==> config.mk <==
export PLATFORM = asap7
export DESIGN_NAME = serdes_tx_lanes
export DESIGN_NICKNAME = d
export VERILOG_FILES = /design/src/rtl/serdes_tx_lanes.sv
export SDC_FILE = /design/constraint.sdc
export NUM_CORES = 1
export LEC_CHECK = 0
export BUFFER_PORTS_ARGS = -buffer_cell BUFx2_ASAP7_75t_R
export CORE_MARGIN = 1.5
export CORE_UTILIZATION = 52
export CORNER = TC
export CTS_BUF_LIST = BUFx2_ASAP7_75t_R
export CTS_CLUSTER_DIAMETER = 5
export CTS_CLUSTER_SIZE = 14
export DETAILED_ROUTE_END_ITERATION = 6
export GPL_TIMING_DRIVEN = 1
export PLACE_DENSITY = 0.7
export SYNTH_ARGS = -nofsm -noshare
export SYNTH_HDL_FRONTEND = slang
export SYNTH_SLANG_ARGS = --single-unit
==> constraint.sdc <==
# times in ps, capacitances in fF
create_clock -name clk -period 590 [get_ports clk]
set_clock_uncertainty 10 [all_clocks]
set_input_delay 59 -clock clk [delete_from_list [all_inputs] [get_ports clk]]
set_output_delay 59 -clock clk [all_outputs]
set_load 1 [all_outputs]
==> src/rtl/serdes_tx_lanes.sv <==
// Multi-lane serial transmitter: FIFO-buffered line symbols serialised LSB-first
// at a programmable bit period, with COMMA fill on every lane whenever the FIFO is empty.
module serdes_tx_lanes #(
  parameter int               LANES = 1,
  parameter int               SYM_W = 10,
  parameter int               DEPTH = 8,
  parameter int               DIV_W = 16,
  parameter logic [SYM_W-1:0] COMMA = 10'b0101111100
) (
  input  logic                         clk,
  input  logic                         reset,
  input  logic [DIV_W-1:0]             div_val,
  input  logic [LANES*SYM_W-1:0]       in_data,
  input  logic                         in_valid,
  output logic                         in_ready,
  output logic [LANES-1:0]             ser_out,
  output logic                         bit_strobe,
  output logic                         sym_start,
  output logic                         comma_sent,
  output logic [$clog2(DEPTH+1)-1:0]   fifo_level
);

  localparam int W     = LANES * SYM_W;
  localparam int PTR_W = (DEPTH > 1) ? $clog2(DEPTH) : 1;
  localparam int LVL_W = $clog2(DEPTH + 1);
  localparam int IDX_W = (SYM_W > 1) ? $clog2(SYM_W) : 1;
  localparam logic [IDX_W-1:0] LAST_IDX = IDX_W'(SYM_W - 1);
  localparam logic [LVL_W-1:0] FULL_LVL = LVL_W'(DEPTH);

  logic [W-1:0]     mem_q [DEPTH];
  logic [PTR_W-1:0] wr_ptr_q, wr_ptr_d, rd_ptr_q, rd_ptr_d;
  logic [LVL_W-1:0] level_q, level_d;
  logic             in_ready_q, in_ready_d;
  logic [DIV_W-1:0] cnt_q, cnt_d, div_q, div_d;
  logic [IDX_W-1:0] idx_q, idx_d;
  logic [SYM_W-1:0] sh_q [LANES];
  logic [SYM_W-1:0] sh_d [LANES];
  logic [LANES-1:0] ser_q, ser_d;
  logic             bit_strobe_q, bit_strobe_d;
  logic             sym_start_q, sym_start_d;
  logic             comma_q, comma_d;
  logic             tick, boundary, push, pop;
  logic [W-1:0]     head;
  logic [SYM_W-1:0] load_sym;

  assign in_ready = in_ready_q & ~reset;

  always_comb begin
    head     = mem_q[rd_ptr_q];
    push     = in_valid & in_ready;
    tick     = (cnt_q == div_q);
    boundary = tick & (idx_q == LAST_IDX);
    pop      = boundary & (level_q != '0);

    cnt_d = tick ? '0 : cnt_q + 1'b1;
    idx_d = idx_q;
    if (tick) idx_d = (idx_q == LAST_IDX) ? '0 : idx_q + 1'b1;
    // Divider only changes between symbols so a symbol never mixes bit periods.
    div_d = boundary ? div_val : div_q;

    wr_ptr_d   = push ? wr_ptr_q + 1'b1 : wr_ptr_q;
    rd_ptr_d   = pop  ? rd_ptr_q + 1'b1 : rd_ptr_q;
    level_d    = level_q + LVL_W'(push) - LVL_W'(pop);
    in_ready_d = (level_d != FULL_LVL);

    bit_strobe_d = tick;
    sym_start_d  = boundary;
    comma_d      = boundary & ~pop;

    ser_d    = ser_q;
    load_sym = '0;
    for (int k = 0; k < LANES; k++) begin
      sh_d[k]  = sh_q[k];
      load_sym = pop ? head[k*SYM_W +: SYM_W] : COMMA;
      if (boundary) begin
        ser_d[k] = load_sym[0];
        sh_d[k]  = load_sym >> 1;
      end else if (tick) begin
        ser_d[k] = sh_q[k][0];
        sh_d[k]  = sh_q[k] >> 1;
      end
    end
  end

  always_ff @(posedge clk) begin
    if (reset) begin
      wr_ptr_q     <= '0;
      rd_ptr_q     <= '0;
      level_q      <= '0;
      in_ready_q   <= 1'b0;
      cnt_q        <= '0;
      div_q        <= div_val;
      idx_q        <= LAST_IDX;
      ser_q        <= '0;
      bit_strobe_q <= 1'b0;
      sym_start_q  <= 1'b0;
      comma_q      <= 1'b0;
      for (int k = 0; k < LANES; k++) sh_q[k] <= '0;
    end else begin
      wr_ptr_q     <= wr_ptr_d;
      rd_ptr_q     <= rd_ptr_d;
      level_q      <= level_d;
      in_ready_q   <= in_ready_d;
      cnt_q        <= cnt_d;
      div_q        <= div_d;
      idx_q        <= idx_d;
      ser_q        <= ser_d;
      bit_strobe_q <= bit_strobe_d;
      sym_start_q  <= sym_start_d;
      comma_q      <= comma_d;
      for (int k = 0; k < LANES; k++) sh_q[k] <= sh_d[k];
    end
  end

  // Storage needs no reset: the pointers define what is valid.
  always_ff @(posedge clk) begin
    if (push) mem_q[wr_ptr_q] <= in_data;
  end

  assign ser_out    = ser_q;
  assign bit_strobe = bit_strobe_q;
  assign sym_start  = sym_start_q;
  assign comma_sent = comma_q;
  assign fifo_level = level_q;

endmodule

Yosys cells after proc, flatten, opt, wreduce, memory -nomap -nowiden
Memory sizes are Yosys's and may differ from the RTL's. A register that Yosys moved wholly into a read port is not among the register bits.
Index checks and enable logic that the tools add are counted.
{ "op_classes": {"addsub": 6, "eq_ne": 3, "muxes": 17, "n_bitwise": 7, "n_reduce_logical": 5} }
{ "op_table": {"columns": ["operator", "count"], "rows": [
  ["10-bit two-way mux", 4],
  ["16-bit two-way mux", 2],
  ["16-bit by 1-bit adder with 16-bit output, second input constant", 1],
  ["16-bit equality test", 1],
  ["10-bit OR reduction", 1],
  ["1-bit two-way mux", 8],
  ["3-bit by 1-bit adder with 3-bit output, second input constant", 2],
  ["3-bit two-way mux", 2],
  ["1-bit AND", 5],
  ["4-bit by 1-bit adder with 4-bit output", 1],
  ["4-bit by 1-bit adder with 4-bit output, second input constant", 1],
  ["4-bit equality test, second input constant", 1],
  ["4-bit two-way mux", 1],
  ["4-bit inequality test, second input constant", 1],
  ["2-bit nonzero test", 2],
  ["4-bit nonzero test", 1],
  ["4-bit by 1-bit subtractor with 4-bit output", 1],
  ["1-bit NOT", 2],
  ["2-bit OR reduction", 1]
]} }
{ "totals": {"reg_bits": 51, "ram_bits": 90, "input_bits": 29, "output_inout_bits": 9, "wordCells": 51, "mem_count": 2} }
{ "mem_list": {"columns": ["memory", "words", "width", "rd", "rd_clocked_by_memory_dff", "write_ports", "line", "rtl"], "rows": [
  ["mem_q", 8, 10, 1, 1, 1, "30", "logic [W-1:0] mem_q [DEPTH];"],
  ["sh_q", 1, 10, 1, 0, 1, "36", "logic [SYM_W-1:0] sh_q [LANES];"]
]} }

Longest topological paths before layout
Gate-level depths: netlist of the first run.
{ "logic_depth": {"word_depth": 6, "depth_mapped": 12, "ltp_nobuf": 11} }

Worst setup path after synthesis of the first run
No wires, ideal clock.
{ "synth_path": {"path_type": "flip-flop to flip-flop", "from": "reg cnt_q[0]", "to": "reg in_ready_q", "setup_time_ps": 17.9, "t_arrival_ps": 444.0, "t_required_ps": 562.1, "slack_ps": 118.1, "stages_incl_launch_ff": 13, "path_buffers": 1, "period_less_slack_ps": 471.9, "path_cell_list": "DFFHQNx1 > XNOR2x2 > AND4x1 > AND5x1 > AND3x1 > BUFx2 > XNOR2x2 > AND2x2 > FAx1 > XNOR2x2 > XNOR2x2 > NAND3x1 > OA21x2"} }
{ "synth_between": {"elab_chain_len": 5} }
{ "synth_rtl": {"columns": ["element", "line", "rtl"], "rows": [
  ["from (decl)", "34", "logic [DIV_W-1:0] cnt_q, cnt_d, div_q, div_d;"],
  ["from (signal assigned)", "104", "cnt_q <= cnt_d;"],
  ["16-bit equality test", "51", "tick = (cnt_q == div_q);"],
  ["1-bit AND", "52", "boundary = tick & (idx_q == LAST_IDX);"],
  ["1-bit AND", "53", "pop = boundary & (level_q != '0);"],
  ["4-bit by 1-bit subtractor with 4-bit output", "63", "level_d = level_q + LVL_W'(push) - LVL_W'(pop);"],
  ["4-bit inequality test", "64", "in_ready_d = (level_d != FULL_LVL);"],
  ["to (signal assigned)", "103", "in_ready_q <= in_ready_d;"],
  ["to (decl)", "33", "logic in_ready_q, in_ready_d;"]
]} }
Every way passes these cells.
A chain may end at the register's enable or synchronous reset.

Worst setup path after layout of the first run
Ends and elaborated chain as after synthesis.

==> flow_summary.ini, run 1 <==
[run_status]
run_status = complete, no violations

[routing]
drtPass1Iterations = 4
drt_wl_total_um = 1630
wl_per_cell_um = 1.89
via_per_inst = 6.92
drt_iter0_drc = 121
ant_nets = 0
remaining_drc_errors = 0
num_vias = 5994

[sta]
fin_crit_sh_pct = 82.2
slew_headroom_pct = 37.4
period_minus_slack_ps = 485
tns_ps = 0
setup_violations = 0
fmax_ghz = 2.06
slew_violations = 0
tightest_slew_ps = 200
hold_viol = 0
rsz0062_at_grt = no
hold_ws_ps = 7.15
worst_slack_ps = 105

[cts]
cts_made_buffers = 17
clkSlewWorstSetupHoldPaths_ps = 39
htreeDepth = 4
clock-root-buffer = BUFx2
cts_resized = 0
cts_tree = done
clock_latency_ps = 85
clock_sinks = 143
cts_buffer_depth = 2

[synth]
synth_cell_types = 24
synth_area_leader_cell = DFFHQNx1
synth.ff_latch_count = 143
synth_area_um2 = 92.4
postSynthCellCount = 691
synthTopCellsByArea = DFFHQNx1 45%, NAND2x1 8.9%, OA21x2 7.6%, AO21x1 6.7%, XNOR2x2 4.5%
synth_warnings = 1
seq_area_frac_synth_pct = 45.1
syn_area_per_cell_um2 = 0.134
syn_nets = 721
synth_top_area_share_pct = 45.1

[power_and_ir_drop]
peakVddDrop_v = 0.00181
leakage_nw = 92.3
powerDensity_nw_per_um2 = 5450

[cells_and_area]
regArea_um2 = 41.7
multi_input_area_um2 = 46.0
syn_to_final_growth_pct = 9.31
fill_cells = 902
final_cells = 866
diodes = 0
layout-drive-gt1-share_pct = 38.2
nets = 787

[die]
io_pins = 38
fp.dieArea_um2 = 267
fp-row-count = 48
design.core.area_um2 = 172
start_util_pct = 53.6
die_height_um = 16.3
fp.dieW_um = 16.3

[global_route]
grt_pass1_vias = 5742
grt.total_usage_pct = 7.73
overflow = 0
grt_pass1_wl_um = 2680
grt_max_degree = 56

[place]
port_buffers = 37
hpwl_um = 1070
place_congestion = 0.552
dp_slack_ps = 108
dp_cells = 789

[setup_path]
critPathLaunchType = flop
path_max_fanout = 12
cp_slowest_stage_delay_ps = 79
cp_slowest_cell = DFFHQNx1
endpoint_kind = flop
cp_top_family = simple AND/OR/NAND/NOR gates
cpMostUsedCell = XNOR2x2
arrival_ps = 547
criticalPathCategory = flop to flop
crit_required_ps = 652
path_cells = XNOR2x2 > AND4x1 > AND5x1 > AND3x1 > BUFx3 > XNOR2x2 > AND2x2 > FAx1 > XNOR2x2 > XNOR2x2 > NAND3x1 > OA21x2
crit_buf_inv = 1

[flow_run]
cap_viol_max_count = 0

[hold_path]
hold_path.class = primary input to flop
[layer usage]
layer	vias to the layer above	global-route usage [%]	wire length [um]
M3	256	15.6	798
M4	36	2.14	112
M7	-	0	0
M1	2449	-	-
M6	0	0	0
M5	0	2.12	41
M2	3253	17.7	681
[area by class of cell]
| type | count | area share (%) |
|---|---|---|
| flip-flops and latches | 143 | 41.3 |
| well taps | 96 | 2.77 |
| multi-input cells | 467 | 45.5 |
| clock inverters | 13 | 0.910 |
| repair buffers | 86 | 6.27 |
| clock buffers | 19 | 1.37 |
| inverters | 42 | 1.82 |
[cell usage after synthesis]
library cell,instances
AND5x1,3
XNOR2x2,26
OAI21x1,12
INVx1,42
DFFHQNx1,143
OR4x1,5
OA21x2,69
AND2x2,29
NOR2x1,46
OR2x2,21
OR5x1,2
XOR2x2,2
AO21x1,71
OA211x2,27
AO221x1,4
NAND3x1,1
BUFx2,39
AO32x1,6
OR3x1,20
NAND2x1,94
FAx1,1
OA22x2,1
AND3x1,22
AND4x1,5
[stage by stage]
stage / power, W / cell area [um2] / utilization, %
after floorplan: 0.000402 / 92.4 / -
after global placement: 0.000413 / 95.4 / 55.4
after detailed placement: 0.000414 / 95.4 / 55.4
after CTS: 0.000552 / 101 / 58.6
after global routing: 0.000566 / 101 / 58.6
final: 0.000550 / 101 / 58.6
[path summary, 6_finish.rpt]
kind	start	endpoint	slack (ps)	cells after the start
max	cnt_q[0]	in_ready_q	105	12
min	in_data[9]	mem_q[1][9]	7	3
max reg2reg	cnt_q[0]	in_ready_q	105	12
min reg2reg	sh_q[0][5]	sh_q[0][5]	40	1
[registers in the layout, summed over array words and instances, names as in the netlist, named ones only]
signal and cells:
in_ready_q 1, bit_strobe 1, sym_start 1, cnt_q 16
comma_sent 1, rd_ptr_q 3, idx_q 4, mem_q 80
sh_q 9, fifo_level 4, div_q 16, ser_out 1
wr_ptr_q 3
[cell usage in the layout (no fill, tap or decap), types with 6 or more instances in the layout]
cell and instances:
DFFHQNx1 142, BUFx2 101, NAND2x1 94, AO21x1 71, OA21x2 69, NOR2x1 46, INVx1 42, AND2x2 29
OA211x2 27, XNOR2x2 26, AND3x1 22, OR2x2 21, OR3x1 20, OAI21x1 12, INVx2 7, AO32x1 6
[logic make-up (layout without fill, tap and decap cells)]
kind of cell / count (synthesis) / after routing / share of synthesized area (%)
simple gates: 248 / 248 / 23.9
compound gates: 190 / 190 / 20.8
flops: 143 / 143 / 45.1
buf+inv: 81 / 160 / 5.07
xor+xnor: 28 / 28 / 4.86
fa+ha+maj: 1 / 1 / 0.221
[worst min-delay path, cell delays in order]
cell	delay, ps
BUFx2	15
BUFx2	25
AO21x1	24
[power by group]
group          switching, W  internal (W)
logic             0.0000294     0.0000523
clock network      0.000104     0.0000399
registers         0.0000142      0.000310
[timing repair]
item,in CTS,in global routing
setup buffers,0,0
hold buffers,43,2
hold endpoints to repair,102,3
Power figures use the tool's default switching activity.
==> inputs of run 2 (changes only) <==
- PLACE_DENSITY: 0.7 -> 0.72
- clock period: 590 -> 400 ps (I/O delays scaled with it)
==> run 2 against run 1 <==
Against the previous run:
- global-route usage is 0.18 points higher
- the flow now finishes with violations (setup timing)
- first-iteration DRC count is 6.6% higher
- via count is 4.6% higher
- wire length is 2.9% higher
- sequential power is 47% higher
- die area stayed put
- worst hold slack better by 1.2 ps
- fmax is 18% higher
- largest cell class unchanged
- clock-buffer cell count is 1 lower
- register-to-register slack worse by 120 ps
==> flow_summary.ini, run 2 (synthesis results as in run 1) <==
[cts]
cts_made_buffers = 17
clock-root-buffer = BUFx2
clkSlewWorstSetupHoldPaths_ps = 40
cts_tree = done
htreeDepth = 4
clock_latency_ps = 83
clock_sinks = 143
cts_buffer_depth = 2

[sta]
setup_violations = 1
rsz0062_at_grt = yes
hold_viol = 0
tightest_slew_ps = 139
fin_crit_sh_pct = 102
slew_headroom_pct = 56.5
tns_ps = -9.91
fmax_ghz = 2.44
slew_violations = 0
period_minus_slack_ps = 410
worst_slack_ps = -9.91

[die]
design.core.area_um2 = 172
die_height_um = 16.3
start_util_pct = 53.6
fp.dieW_um = 16.3
io_pins = 38
fp.dieArea_um2 = 267
fp-row-count = 48

[setup_path]
cp_slowest_cell = DFFHQNx1
timing.rr.end = in_ready_q
rr_startpoint = div_q[8]
path_max_fanout = 2
arrival_ps = 470
reg2reg_depth = 11
cpMostUsedCell = XNOR2x2
critPathLaunchType = flop
endpoint_kind = flop
path_cells = XNOR2x2 > AND4x1 > AND5x2 > AND3x4 > XNOR2x2 > AND2x4 > FAx1 > XNOR2x2 > XNOR2x2 > NAND3x1 > OA21x2
crit_required_ps = 460
criticalPathCategory = flop to flop
crit_buf_inv = 0
cp_top_family = XOR/XNOR gates
ff2ff_setup_slack_ps = -10
cp_slowest_stage_delay_ps = 64
startpoint = div_q[8]

[cells_and_area]
final_util_pct = 62.1
nets = 852
diodes = 0
final_cell_mix = 142 x DFFHQNx1, 129 x BUFx2, 94 x NAND2x1
top_register = mem_q
reg_top3 = mem_q (80), cnt_q (16), div_q (16)
layout-drive-gt1-share_pct = 43.4
multi_input_area_um2 = 46.5
fill_cells = 896
final_common_cell = DFFHQNx1
final_cells = 931
largest_reg_flops = 80
regArea_um2 = 41.7
finish.instance_area_um2 = 107
syn_to_final_growth_pct = 15.7

[routing]
drt_iter0_drc = 129
wl_per_cell_um = 1.81
ant_nets = 0
num_vias = 6269
drtPass1Iterations = 4
remaining_drc_errors = 0
via_per_inst = 6.73
drt_wl_total_um = 1680

[global_route]
grt_pass1_vias = 6062
overflow = 0
grt_max_degree = 56
grt.total_usage_pct = 7.91
grt_pass1_wl_um = 2790

[place]
place_congestion = 0.562
place_area_um2 = 99.2
hpwl_um = 1120
dp_cells = 825
port_buffers = 37

[run_status]
run_status = finished, violations left
violations = setup timing

[flow_run]
cap_viol_max_count = 0

[hold_path]
min_from = in_data[1]
holdPathStages = 4
hold_path_end = mem_q[1][1]
hold_path.class = primary input to flop

[power_and_ir_drop]
leakage_nw = 102
peakVddDrop_v = 0.00233
powerDensity_nw_per_um2 = 7680
run 2: changes by cell type in the layout (fill, tap and decap cells not counted), moves of 2 or more:
cell    change
AND5x1      -2
BUFx6f      +2
BUFx2      +28
AND5x2      +2
BUFx3      +33
run 2: per-stage QoR:
step           setup WS [ps]  total power [W]  hold WS (ps)
3_5_place_dp           -7.47         0.000615          42.1
2_1_floorplan          -40.0         0.000594          38.2
4_1_cts                -11.1         0.000823          3.41
6_report               -9.91         0.000821          8.38
3_3_place_gp           -1.51         0.000613          40.3
5_1_grt                -16.9         0.000844         0.568
run 2: worst min-delay path, cell delays in order:
cell	delay, ps
BUFx2	15
BUFx2	17
BUFx2	25
AO21x1	24
run 2: cell type report:
cell class | count | area share (%)
well taps | 96 | 2.62
inverters | 42 | 1.72
clock buffers | 18 | 1.23
repair buffers | 151 | 11.0
multi-input cells | 467 | 43.5
flip-flops and latches | 143 | 39.0
clock inverters | 14 | 0.914
run 2: power by group:
group	leakage, nW	switching [W]	internal (W)
Sequential	31.6	0.0000199	0.000458
Combinational	68.1	0.0000474	0.0000851
Clock	2.23	0.000154	0.0000573
Total	102	0.000221	0.000600
run 2: per-layer routing:
metal | up-vias | wire [um] | share of wire (%) | GRT usage [%]
M3 | 239 | 836 | 50 | 16.4
M1 | 2579 | - | - | -
M5 | 0 | 38 | 2.3 | 1.89
M6 | 0 | 0 | 0 | 0
M7 | - | 0 | 0 | 0
M4 | 39 | 108 | 6.4 | 2.30
M2 | 3412 | 699 | 42 | 17.7
run 2: worst max-delay path by stage:
stage / cells past startpoint / to
6_report: 11 / in_ready_q
5_1_grt: 11 / in_ready_q
4_1_cts: 11 / in_ready_q
3_5_place_dp: 11 / in_ready_q
3_3_place_gp: 11 / in_ready_q
2_1_floorplan: 12 / in_ready_q
run 2: what timing repair did:
action / in CTS / in global routing
pin swaps: 0 / 0
hold buffers: 70 / 4
endpoints found under the setup margin: 1 / 1
cloned: 0 / 0
hold endpoints to repair: 103 / 21
setup buffers: 0 / 0
resized for setup: 1 / 0
